[src/rtl/usr_seq_pkg.sv]
// Shared constants for the universal shift register sequencer:
// command opcodes, register mode codes and FSM state encoding.
package usr_seq_pkg;

  localparam logic [1:0] OP_CLR = 2'b00;
  localparam logic [1:0] OP_ROR = 2'b01;
  localparam logic [1:0] OP_ROL = 2'b10;
  localparam logic [1:0] OP_LD  = 2'b11;

  localparam logic [1:0] MODE_HOLD = 2'b00;
  localparam logic [1:0] MODE_ROTR = 2'b01;
  localparam logic [1:0] MODE_ROTL = 2'b10;
  localparam logic [1:0] MODE_LOAD = 2'b11;

  typedef logic [1:0] state_t;
  localparam state_t ST_IDLE  = 2'd0;
  localparam state_t ST_LOAD  = 2'd1;
  localparam state_t ST_SHIFT = 2'd2;
  localparam state_t ST_RESP  = 2'd3;

endpackage

[src/rtl/usr_shift_sequencer.sv]
// Command-driven Moore controller for an external 4-bit universal shift register.
// Optional macro USR_SEQ_CNT_WRAP_EN reduces rotate counts modulo WIDTH.
module usr_shift_sequencer
  import usr_seq_pkg::*;
#(
  parameter int WIDTH = 4,
  parameter int CNT_W = 3
) (
  input  logic             clk,
  input  logic             rst_n,
  input  logic             cmd_valid,
  output logic             cmd_ready,
  input  logic [1:0]       cmd_op,
  input  logic [CNT_W-1:0] cmd_cnt,
  input  logic [WIDTH-1:0] cmd_data,
  output logic             rsp_valid,
  input  logic             rsp_ready,
  output logic [WIDTH-1:0] rsp_data,
  output logic             busy,
  output logic             usr_rst,
  output logic [1:0]       usr_mode,
  output logic [WIDTH-1:0] usr_data,
  input  logic [WIDTH-1:0] usr_q
);

  // Both channels use plain valid/ready: a transfer happens on a rising edge
  // where valid && ready; the command side is ready only in IDLE, and the
  // response holds valid and data stable until the host takes it.

  state_t             state, state_nx;
  logic [1:0]         op_q;
  logic [WIDTH-1:0]   data_q;
  logic [CNT_W-1:0]   rem_q;
  logic [CNT_W-1:0]   eff_cnt;
  logic               cmd_fire;
  logic               is_rot;

`ifdef USR_SEQ_CNT_WRAP_EN
  // Whole rotations are no-ops, so only the low log2(WIDTH) bits matter.
  assign eff_cnt = cmd_cnt & CNT_W'(WIDTH - 1);
`else
  assign eff_cnt = cmd_cnt;
`endif

  assign cmd_fire = cmd_valid && (state == ST_IDLE);
  assign is_rot   = (cmd_op == OP_ROR) || (cmd_op == OP_ROL);

  always_comb begin
    state_nx = state;
    case (state)
      ST_IDLE: begin
        if (cmd_fire) begin
          if (!is_rot)             state_nx = ST_LOAD;
          else if (eff_cnt != '0)  state_nx = ST_SHIFT;
          else                     state_nx = ST_RESP;
        end
      end
      ST_LOAD:  state_nx = ST_RESP;
      ST_SHIFT: if (rem_q == CNT_W'(1)) state_nx = ST_RESP;
      ST_RESP:  if (rsp_ready) state_nx = ST_IDLE;
      default:  state_nx = ST_IDLE;
    endcase
  end

  always_ff @(posedge clk or negedge rst_n) begin
    if (!rst_n) begin
      state  <= ST_IDLE;
      op_q   <= '0;
      data_q <= '0;
      rem_q  <= '0;
    end else begin
      state <= state_nx;
      if (cmd_fire) begin
        op_q   <= cmd_op;
        data_q <= cmd_data;
        rem_q  <= eff_cnt;
      end else if (state == ST_SHIFT) begin
        rem_q <= rem_q - CNT_W'(1);
      end
    end
  end

  always_comb begin
    cmd_ready = 1'b0;
    rsp_valid = 1'b0;
    rsp_data  = '0;
    busy      = (state != ST_IDLE);
    usr_rst   = 1'b0;
    usr_mode  = MODE_HOLD;
    usr_data  = '0;
    case (state)
      ST_IDLE: cmd_ready = 1'b1;
      ST_LOAD: begin
        if (op_q == OP_LD) begin
          usr_mode = MODE_LOAD;
          usr_data = data_q;
        end else begin
          usr_rst = 1'b1;
        end
      end
      ST_SHIFT: begin
        usr_mode = (op_q == OP_ROR) ? MODE_ROTR : MODE_ROTL;
        usr_data = usr_q;
      end
      ST_RESP: begin
        rsp_valid = 1'b1;
        rsp_data  = usr_q;
      end
      default: ;
    endcase
  end

endmodule
[config.mk]
export PLATFORM = asap7
export DESIGN_NAME = usr_shift_sequencer
export DESIGN_NICKNAME = d
export VERILOG_FILES = /design/src/rtl/usr_seq_pkg.sv /design/src/rtl/usr_shift_sequencer.sv
export SDC_FILE = /design/constraint.sdc
export NUM_CORES = 1
export LEC_CHECK = 0
export BUFFER_PORTS_ARGS = -buffer_cell BUFx2_ASAP7_75t_R
export CAP_MARGIN = 30
export CORE_UTILIZATION = 25
export CORNER = BC
export CTS_BUF_LIST = BUFx8_ASAP7_75t_R
export DETAILED_ROUTE_END_ITERATION = 10
export PLACE_DENSITY = 0.44
export SLEW_MARGIN = 20
export SYNTH_ARGS = -nofsm -noshare
export SYNTH_HDL_FRONTEND = slang
export SYNTH_SLANG_ARGS = --single-unit
[constraint.sdc]
# times in ps, capacitances in fF
create_clock -name clk -period 190 [get_ports clk]
set_input_delay 19 -clock clk [delete_from_list [all_inputs] [get_ports clk]]
set_output_delay 19 -clock clk [all_outputs]
set_load 2 [all_outputs]
==> results of run 1 <==
## synth_stat cells, types with 2 or more instances
| master | count |
|---|---|
| AO21x1 | 11 |
| AND2x2 | 6 |
| BUFx6f | 2 |
| INVx2 | 2 |
| INVx1 | 10 |
| AO32x1 | 6 |
| AOI21x1 | 4 |
| AND4x1 | 3 |
| NOR2x1 | 7 |
| DFFASRHQNx1 | 11 |
| AND3x1 | 3 |
| NAND2x1 | 3 |
| OR3x1 | 2 |
## worst max-delay path by stage
stage          cells after the start                   to                  from  slack, ps
6_report                           4          usr_data[2]  state[0]$_DFFE_PN0P_          6
2_1_floorplan                      4          usr_data[0]  state[0]$_DFFE_PN0P_         36
4_1_cts                            4          usr_data[1]  state[0]$_DFFE_PN0P_          3
3_5_place_dp                       4  op_q[1]$_DFFE_PN0P_  state[1]$_DFFE_PN0P_         27
5_1_grt                            4          usr_data[2]  state[0]$_DFFE_PN0P_        0.5
3_3_place_gp                       4  op_q[1]$_DFFE_PN0P_  state[1]$_DFFE_PN0P_         27
## final cells by class
type                            instances  area (µm²)  area share [%]
Tie cell                               11      0.4811           3.093
Timing Repair Buffer                   46       3.470           22.31
Sequential cell                        11       4.170           26.80
Clock inverter                          1     0.04374          0.2812
Multi-Input combinational cell         50       4.972           31.96
Inverter                               12      0.5540           3.561
Tap cell                               46       1.341           8.622
Clock buffer                            3      0.5249           3.374
## sequential cells by signal, indices dropped and copies added, names as in the netlist
name / count
data_q: 4
op_q: 2
rem_q: 3
state: 2
## stage by stage
step                      area, µm²  std cells  hold slack, ps  utilization (%)  power (µW)
after CTS                     15.54        180           1.056            39.28       679.7
after floorplan               10.80         88           2.097                -       471.7
after global routing          15.56        180           1.567            39.31       702.4
after detailed placement      14.13        165           23.40            35.70       552.8
after global placement        14.13        165           23.36            35.70       553.6
final                         15.56        180           1.879            39.31       673.5
## cell families (layout without fill, tap and decap cells)
logic type,Yosys count,after routing,share of synthesized area [%]
other,1,11,0.4219
flip-flops,11,11,40.23
buffers and inverters,16,62,11.53
AND/OR/NAND/NOR,24,24,20.68
XOR/XNOR,1,1,1.547
AO/OA/AOI/OAI,25,25,25.60
## power by group through the flow
| stage | clock (µW) | sequential [µW] | combinational, µW |
|---|---|---|---|
| final | 105 | 193 | 375 |
| after global routing | 111 | 197 | 395 |
| after CTS | 108 | 193 | 378 |
| after detailed placement | 0 | 204 | 348 |
| after global placement | 0 | 205 | 348 |
| after floorplan | 0 | 195 | 277 |
## routing by layer
metal / GRT usage [%] / vias up / part of all wire (%)
M1: - / 369 / -
M2: 9.155 / 489 / 38
M3: 7.920 / 51 / 44
M4: 2.761 / 24 / 8.5
M5: 2.836 / 0 / 9.4
M6: 0 / 0 / 0
M7: 0 / - / 0
## worst max-delay path: stages, from the launching register on
cell	delay, ps
DFFASRHQNx1	49
INVx1	15
AND4x2	32
AO32x1	20
BUFx2	15
## timing repair
action	CTS	global route
setup endpoints to repair	5	4
pin swaps	0	3
endpoints found under the hold margin	16	0
resized for setup	0	1
setup buffers	3	0
hold buffers	8	0
==> metrics.txt, run 1 <==
r2r worst-path depth 5; Crit Path Category reg -> out; DR WL/cell approximately 1.3 µm; clock buffer depth 2; hold-critical path endpoint op_q[0]$_DFFE_PN0P_; Worst slew margin between 80% and 90%; ANT cells 0; Post-Syn Area 10.37 µm²; yosys warns 1; Max Freq 5442 MHz; PnR worst setup slack 6.230 ps; Synth area leader DFFASRHQNx1; RSZ-0062 raised after global routing no; R2R Setup Slk between 30 and 40 ps; FF-to-FF End op_q[1]$_DFFE_PN0P_; die width 8.439 µm; row count 23; Worst Skew slightly above 0.7 ps; Routed Antenna Nets 0; min-delay src cmd_op[0]; H-tree Lvls 1; vias in the first global route ~920; WL M2 90 µm; CTS tree built; Residual DRC 0; status finished clean; Final Hold Vio Count 0; Critical Path RT 171 ps; fill count between 200 and 250; Post-Route WL 234 µm; first-pass GRT wire length around 390 µm; IO Pins 31; Chip Height around 8.4 µm; Clock Tree Root BUFx8; Worst Path Max Fanout 5; largest net degree at the start of global routing 11; DR vias 933; share of cells above drive strength 1 roughly 45%; drt initial violations 24; worst endpoint data arrival time between 150 and 200 ps; Flop pwr share approximately 29%; Tmin final 183.8 ps; FF+latch count, synth 11; hold-critical path depth 2; Synth Flop Type DFFASRHQNx1; area share of the largest cell type after synthesis 40.23%; cts bufs inserted 3; sinks on the clock net 11; clock network power share between 15 and 20%; DR pass1 iterations 2; count of cell types in the netlist 21; Worst-Skew Late Latency ~32 ps; port bufs 30; Slew Viols, Final 0; Setup TNS 0 ps; Starting Density a little over a quarter; Layout area overhead 50.08%; GR Util All Layers between 4 and 5%; total gr overflow 0; Post-Syn Area per Cell 0.1329 µm²; slew at the pin closest to its max-slew limit about 42 ps; crit path capture type output pin; cell count after synthesis 78; Vias/cell ~5.2; endpoints failing setup 0; FFs w/ async S/R, synth 100.0%; leading cell types in the layout, fill and taps excluded 38 x BUFx2, 11 x INVx1, 11 x AO21x1, 11 x DFFASRHQNx1, 11 x TIEHIx1; switching power roughly 250 µW; sequential share of the synthesized area between 40% and 50%; leakage about 0.0076 µW; total core area around 40 µm²; Area contributors post-synth DFFASRHQNx1 40%, AO21x1 9.3%, AO32x1 6.8%; Nets 152; Place WS 26.62 ps; Max Cap Viol 0; most common cell after layout, fill and taps aside BUFx2; Clock Pin Slew Worst Setup and Hold Paths about 8.8 ps; Switching Share 37.78%; combinational power share 55.7%; P per Cell Area about 43000 nW/µm²; period utilization between 90% and 100%; hpwl dp between 150 and 200 µm; Hold WC Path Type in -> reg; Internal Dissipation roughly 420 µW; worst r2r src state[0]$_DFFE_PN0P_; M4 wire length approximately 20 µm; DIE AREA 71.22 µm²; Setup crit start kind register; gp weighted congestion between 0.5 and 0.6; Worst VDD drop roughly 8.4 mV; M3 wire len approximately 100 µm
(Power assumes the default switching activity.)
==> run 2: changes to the inputs <==
--- a/config.mk
+++ b/config.mk
@@ -5,13 +5,14 @@
 export SDC_FILE = /design/constraint.sdc
 export NUM_CORES = 1
 export LEC_CHECK = 0
+export ABC_CLOCK_PERIOD_IN_PS = 190
 export BUFFER_PORTS_ARGS = -buffer_cell BUFx2_ASAP7_75t_R
 export CAP_MARGIN = 30
 export CORE_UTILIZATION = 25
 export CORNER = BC
 export CTS_BUF_LIST = BUFx8_ASAP7_75t_R
 export DETAILED_ROUTE_END_ITERATION = 10
-export PLACE_DENSITY = 0.44
+export PLACE_DENSITY = 0.47
 export SLEW_MARGIN = 20
 export SYNTH_ARGS = -nofsm -noshare
 export SYNTH_HDL_FRONTEND = slang
==> run 2 against run 1 <==
Net effect: the run now ends with negative hold slack unresolved; combinational power decreased by 5%; flip-flop and latch count unchanged; critical path depth stayed put; clock-buffer cell count unchanged.
==> metrics.txt, run 2 (synthesis gave the netlist of run 1 again) <==
Post-Route WL 251 µm (was 234 µm); total core area 39.57 µm² (unchanged); DR vias 939 (was 933); Chip Height 8.439 µm (unchanged); Clock Tree Root BUFx8 (unchanged); Routed Antenna Nets 0 (unchanged); slew at the pin closest to its max-slew limit 42.51 ps (was 42.41 ps); share of cells above drive strength 1 41.27% (was 44.78%); Final Instance Area 14.99 µm² (was 15.56 µm²); DR pass1 iterations 2 (unchanged); row count 23 (unchanged); Starting Density 26.20% (unchanged); hpwl dp 201.2 µm (was 191.1 µm); Setup TNS 0 ps (unchanged); Largest regs data_q (4), rem_q (3) (unchanged); Residual DRC 0 (unchanged); max FFs per register 4 (unchanged); Layout area overhead 44.59% (was 50.08%); M3 wire len 104 µm (was 102 µm); Worst-Skew Late Latency 32 ps (about the same); vias in the first global route 915 (was 924); gp weighted congestion 0.4894 (was 0.5078); Nets 144 (was 152); leakage 0.007249 µW (was 0.007622 µW); Slew Viols, Final 0 (unchanged); Placed Cells 163 (was 165); Worst Skew 0.6957 ps (was 0.7213 ps); fill count 231 (was 227); clock buffer depth 2 (unchanged); Tmin final 185.9 ps (was 183.8 ps); Max Cap Viol 0 (unchanged); Critical Path RT 171 ps (about the same); most common cell after layout, fill and taps aside BUFx2 (unchanged); DIE AREA 71.22 µm² (unchanged); IO Pins 31 (unchanged); M4 wire length 28 µm (was 20 µm); failing checks negative hold slack; Clock Pin Slew Worst Setup and Hold Paths 9 ps (about the same); total gr overflow 0 (unchanged); GR Util All Layers 4.492% (was 4.544%); Worst Path Max Fanout 5 (unchanged); status finished with violations (was finished clean); port bufs 30 (unchanged); Crit Path Category reg -> out (unchanged); Vias/cell 5.459 (was 5.183); WL M2 107 µm (was 90 µm); worst endpoint data arrival time 167 ps (was 165 ps); placed cell areas 13.95 µm² (was 14.13 µm²); sinks on the clock net 11 (unchanged); cts bufs inserted 3 (unchanged); die width 8.439 µm (unchanged); Total Power 663.2 µW (was 673.5 µW); H-tree Lvls 1 (unchanged); crit path capture type output pin (unchanged); period utilization 97.85% (was 96.72%); CTS tree built (unchanged); RSZ-0062 raised after global routing yes (was no); Top reg by flops data_q (unchanged); Worst VDD drop 7.053 mV (was 8.373 mV); Fin Hold WS -0.004115 ps (was 1.879 ps); P per Cell Area 44250 nW/µm² (was 43290 nW/µm²); first-pass GRT wire length 396 µm (was 387 µm); fin cells 172 (was 180); endpoints failing setup 0 (unchanged); Final Hold Vio Count 1 (was 0); Max Freq 5379 MHz (was 5442 MHz); Worst slew margin 86.71% (was 86.75%); Setup crit start kind register (unchanged); final core occ 37.88% (was 39.31%); DR WL/cell 1.459 µm (was 1.300 µm); largest net degree at the start of global routing 13 (was 11); drt initial violations 31 (was 24); ANT cells 0 (unchanged); Hold WC Path Type in -> async (was in -> reg); leading cell types in the layout, fill and taps excluded 29 x BUFx2, 11 x INVx1, 11 x AO21x1, 11 x DFFASRHQNx1, 11 x TIEHIx1 (was 38 x BUFx2, 11 x INVx1, 11 x AO21x1, 11 x DFFASRHQNx1, 11 x TIEHIx1)
-- run 2: per-stage QoR --
| stage | setup slack [ps] | hold WS [ps] |
|---|---|---|
| floorplan | 35.68 | 2.097 |
| global placement | 27.32 | 23.32 |
| detailed placement | 26.08 | 23.37 |
| CTS | 0.002123 | 0.1518 |
| global route | -1.064 | 0.5740 |
| finish | 4.084 | -0.004115 |
-- run 2: worst paths after layout --
kind | end | startpoint | cells past startpoint | slack (ps)
min | data_q[0]$_DFFE_PN0P_ | rst_n | 2 | -0.004
min reg2reg | data_q[2]$_DFFE_PN0P_ | data_q[2]$_DFFE_PN0P_ | 2 | 54
max reg2reg | data_q[1]$_DFFE_PN0P_ | state[1]$_DFFE_PN0P_ | 4 | 35
min in group clk | data_q[1]$_DFFE_PN0P_ | cmd_data[1] | 2 | 0.7
max | usr_data[0] | state[0]$_DFFE_PN0P_ | 4 | 4
max in group asynchronous | rem_q[2]$_DFFE_PN0P_ | rst_n | 2 | 180
-- run 2: layout make-up --
cell class | count | area, µm² | share of cell area [%]
inverter | 12 | 0.5540 | 3.697
multi-input combinational | 50 | 4.972 | 33.17
tap | 46 | 1.341 | 8.949
clock inverter | 1 | 0.04374 | 0.2918
clock buffer | 3 | 0.5249 | 3.502
sequential | 11 | 4.170 | 27.82
timing repair buffer | 38 | 2.901 | 19.36
tie | 11 | 0.4811 | 3.210
-- run 2: where the power goes --
group / switching, µW / leakage, µW / internal [µW]
registers: 48.1 / 0.00128 / 152
clock network: 32.5 / 0.000473 / 72.5
logic: 175 / 0.00550 / 184
total: 255 / 0.00725 / 408
-- run 2: timing repair --
item,4_1_cts,5_1_grt
hold buffers,2,1
pin swaps,4,2
setup endpoints to repair,5,4
resized for setup,0,5
endpoints found under the hold margin,12,1
setup buffers,1,1
-- run 2: routing by layer --
layer	part of all wire [%]	track usage [%]	vias up
M2	43	10.57	510
M5	4.4	1.827	0
M4	11	1.861	15
M3	41	7.920	61
M6	0	0	0
M1	-	-	353
M7	0	0	-
-- run 2: critical path, cell delays in order (launching register included) --
cell	delay, ps
DFFASRHQNx1	52
INVx1	16
AND4x2	31
AO32x1	20
BUFx3	14
==> run 3: changes to the inputs <==
--- a/config.mk
+++ b/config.mk
@@ -6,13 +6,13 @@
 export NUM_CORES = 1
 export LEC_CHECK = 0
 export ABC_CLOCK_PERIOD_IN_PS = 190
-export BUFFER_PORTS_ARGS = -buffer_cell BUFx2_ASAP7_75t_R
 export CAP_MARGIN = 30
 export CORE_UTILIZATION = 25
 export CORNER = BC
 export CTS_BUF_LIST = BUFx8_ASAP7_75t_R
 export DETAILED_ROUTE_END_ITERATION = 10
-export PLACE_DENSITY = 0.47
+export DONT_BUFFER_PORTS = 1
+export PLACE_DENSITY = 0.4
 export SLEW_MARGIN = 20
 export SYNTH_ARGS = -nofsm -noshare
 export SYNTH_HDL_FRONTEND = slang
==> run 3 against run 2 <==
Net effect: the flow still finishes with violations (negative hold slack); worst setup slack better by 6.3 ps; non-clock buffer count shrank 11; largest cell class unchanged; largest power group unchanged; sequential share of layout area rose by 1.5 points; first-iteration DRC count grew 39%; total power fell by 1.8%; critical path depth shrank 1; combinational power is 3% lower; worst hold slack got worse by 0.052 ps; register-to-register slack better by 3 ps.
==> metrics.txt, run 3 (synthesis gave the netlist of run 1 again) <==
Placed Cells 136 (was 163); gp weighted congestion 0.4844 (was 0.4894); slew at the pin closest to its max-slew limit 42.35 ps (was 42.51 ps); Setup crit start kind register (unchanged); final core occ 35.92% (was 37.88%); Final Hold Vio Count 1 (unchanged); hpwl dp 186.2 µm (was 201.2 µm); port bufs 0 (was 30); DIE AREA 71.22 µm² (unchanged); Fin Hold WS -0.05643 ps (was -0.004115 ps); DR pass1 iterations 3 (was 2); IO Pins 31 (unchanged); leading cell types in the layout, fill and taps excluded 19 x BUFx2, 11 x INVx1, 11 x AO21x1, 11 x DFFASRHQNx1, 11 x TIEHIx1 (was 29 x BUFx2, 11 x INVx1, 11 x AO21x1, 11 x DFFASRHQNx1, 11 x TIEHIx1); M4 wire length 25 µm (was 28 µm); period utilization 94.52% (was 97.85%); Starting Density 26.20% (unchanged); clock buffer depth 2 (unchanged); most common cell after layout, fill and taps aside BUFx2 (unchanged); drt initial violations 43 (was 31); vias in the first global route 854 (was 915); CP Cell Sequence INVx1 > AND4x1 > AO32x1 (was INVx1 > AND4x2 > AO32x1 > BUFx3); Worst Skew 0.7947 ps (was 0.6957 ps); leakage 0.006797 µW (was 0.007249 µW); failing checks negative hold slack (unchanged); count of buffer and inverter cells on the critical path 1 (was 2); share of cells above drive strength 1 34.78% (was 41.27%); cts bufs inserted 3 (unchanged); launch point of the worst path op_q[1]$_DFFE_PN0P_ (was state[0]$_DFFE_PN0P_); DR WL/cell 1.497 µm (was 1.459 µm); Max Freq 5569 MHz (was 5379 MHz); Layout area overhead 37.14% (was 44.59%); Clock Tree Root BUFx8 (unchanged); worst endpoint data arrival time 161 ps (was 167 ps); P per Cell Area 45810 nW/µm² (was 44250 nW/µm²); register area 4.170 µm² (unchanged); Chip Height 8.439 µm (unchanged); worst r2r src state[0]$_DFFE_PN0P_ (was state[1]$_DFFE_PN0P_); ANT cells 0 (unchanged); Slew Viols, Final 0 (unchanged); Routed Antenna Nets 0 (unchanged); max FFs per register 4 (unchanged); Residual DRC 0 (unchanged); Slowest-stage cell, CP DFFASRHQNx1 (unchanged); Vias/cell 5.373 (was 5.459); Nets 133 (was 144); largest net degree at the start of global routing 12 (was 13); Tmin final 179.6 ps (was 185.9 ps); row count 23 (unchanged); first-pass GRT wire length 384 µm (was 396 µm); die width 8.439 µm (unchanged); GR Util All Layers 4.523% (was 4.492%); Critical Path RT 171 ps (about the same); CTS tree built (unchanged); RSZ-0062 raised after global routing no (was yes); total core area 39.57 µm² (unchanged); Top delay family on crit path flip-flops (unchanged); WL M2 92 µm (was 107 µm); DR vias 865 (was 939); Largest regs data_q (4), rem_q (3) (unchanged); Worst VDD drop 7.414 mV (was 7.053 mV); fill count 215 (was 231); status finished with violations (unchanged); Worst Path Max Fanout 5 (unchanged); Setup TNS 0 ps (unchanged); total gr overflow 0 (unchanged); area of the multi-input gates 4.957 µm² (was 4.972 µm²); endpoints failing setup 0 (unchanged); crit path capture type output pin (unchanged); Total Power 651.3 µW (was 663.2 µW); H-tree Lvls 1 (unchanged); sinks on the clock net 11 (unchanged); Max Cap Viol 0 (unchanged); Post-Route WL 241 µm (was 251 µm); Worst slew margin 86.76% (was 86.71%); Top reg by flops data_q (unchanged); Worst-Skew Late Latency 32 ps (about the same); Crit Path Category reg -> out (unchanged); Hold WC Path Type in -> async (unchanged); fin cells 161 (was 172); M3 wire len 102 µm (was 104 µm); Clock Pin Slew Worst Setup and Hold Paths 9 ps (about the same); CP peak stage delay 53 ps (was 52 ps)
-- run 3: cell type report --
type | instances | share of cell area (%)
Inverter | 12 | 3.897
Clock inverter | 1 | 0.3077
Sequential cell | 11 | 29.33
Multi-Input combinational cell | 50 | 34.87
Tie cell | 11 | 3.385
Clock buffer | 3 | 3.692
Tap cell | 46 | 9.436
Timing Repair Buffer | 27 | 15.08
-- run 3: routing by layer --
layer / track usage [%] / up-vias / share of wire (%)
M7: 0 / - / 0
M6: 0 / 0 / 0
M5: 3.088 / 0 / 8.7
M4: 2.641 / 25 / 10
M3: 7.596 / 51 / 42
M2: 9.316 / 458 / 38
M1: - / 331 / -
-- run 3: what timing repair did --
item                                    CTS  global route
endpoints found under the hold margin    22             0
endpoints found under the setup margin    0             1
resized for setup                         0             0
hold buffers                             19             0
setup buffers                             0             2
-- run 3: final timing paths --
kind / to / slack (ps) / cells past startpoint
min in group clk: state[1]$_DFFE_PN0P_ / 0.5 / 3
min reg2reg: data_q[0]$_DFFE_PN0P_ / 53 / 2
max in group asynchronous: data_q[2]$_DFFE_PN0P_ / 181 / 2
min: data_q[1]$_DFFE_PN0P_ / -0.06 / 2
max reg2reg: state[1]$_DFFE_PN0P_ / 38 / 6
max: usr_data[2] / 10 / 3
-- run 3: report_power, final --
part           switching (µW)  internal, µW  total (µW)
logic                     170           177         348
clock network            33.3          72.5         106
registers                45.7           152         198
total                     249           402         651
-- run 3: per-stage QoR --
step                worst slack, ps  area, µm²
CTS                           3.780      13.98
global route                  7.110      14.22
floorplan                     35.68      10.80
detailed placement            37.23      12.03
finish                        10.42      14.22
global placement              38.79      12.03
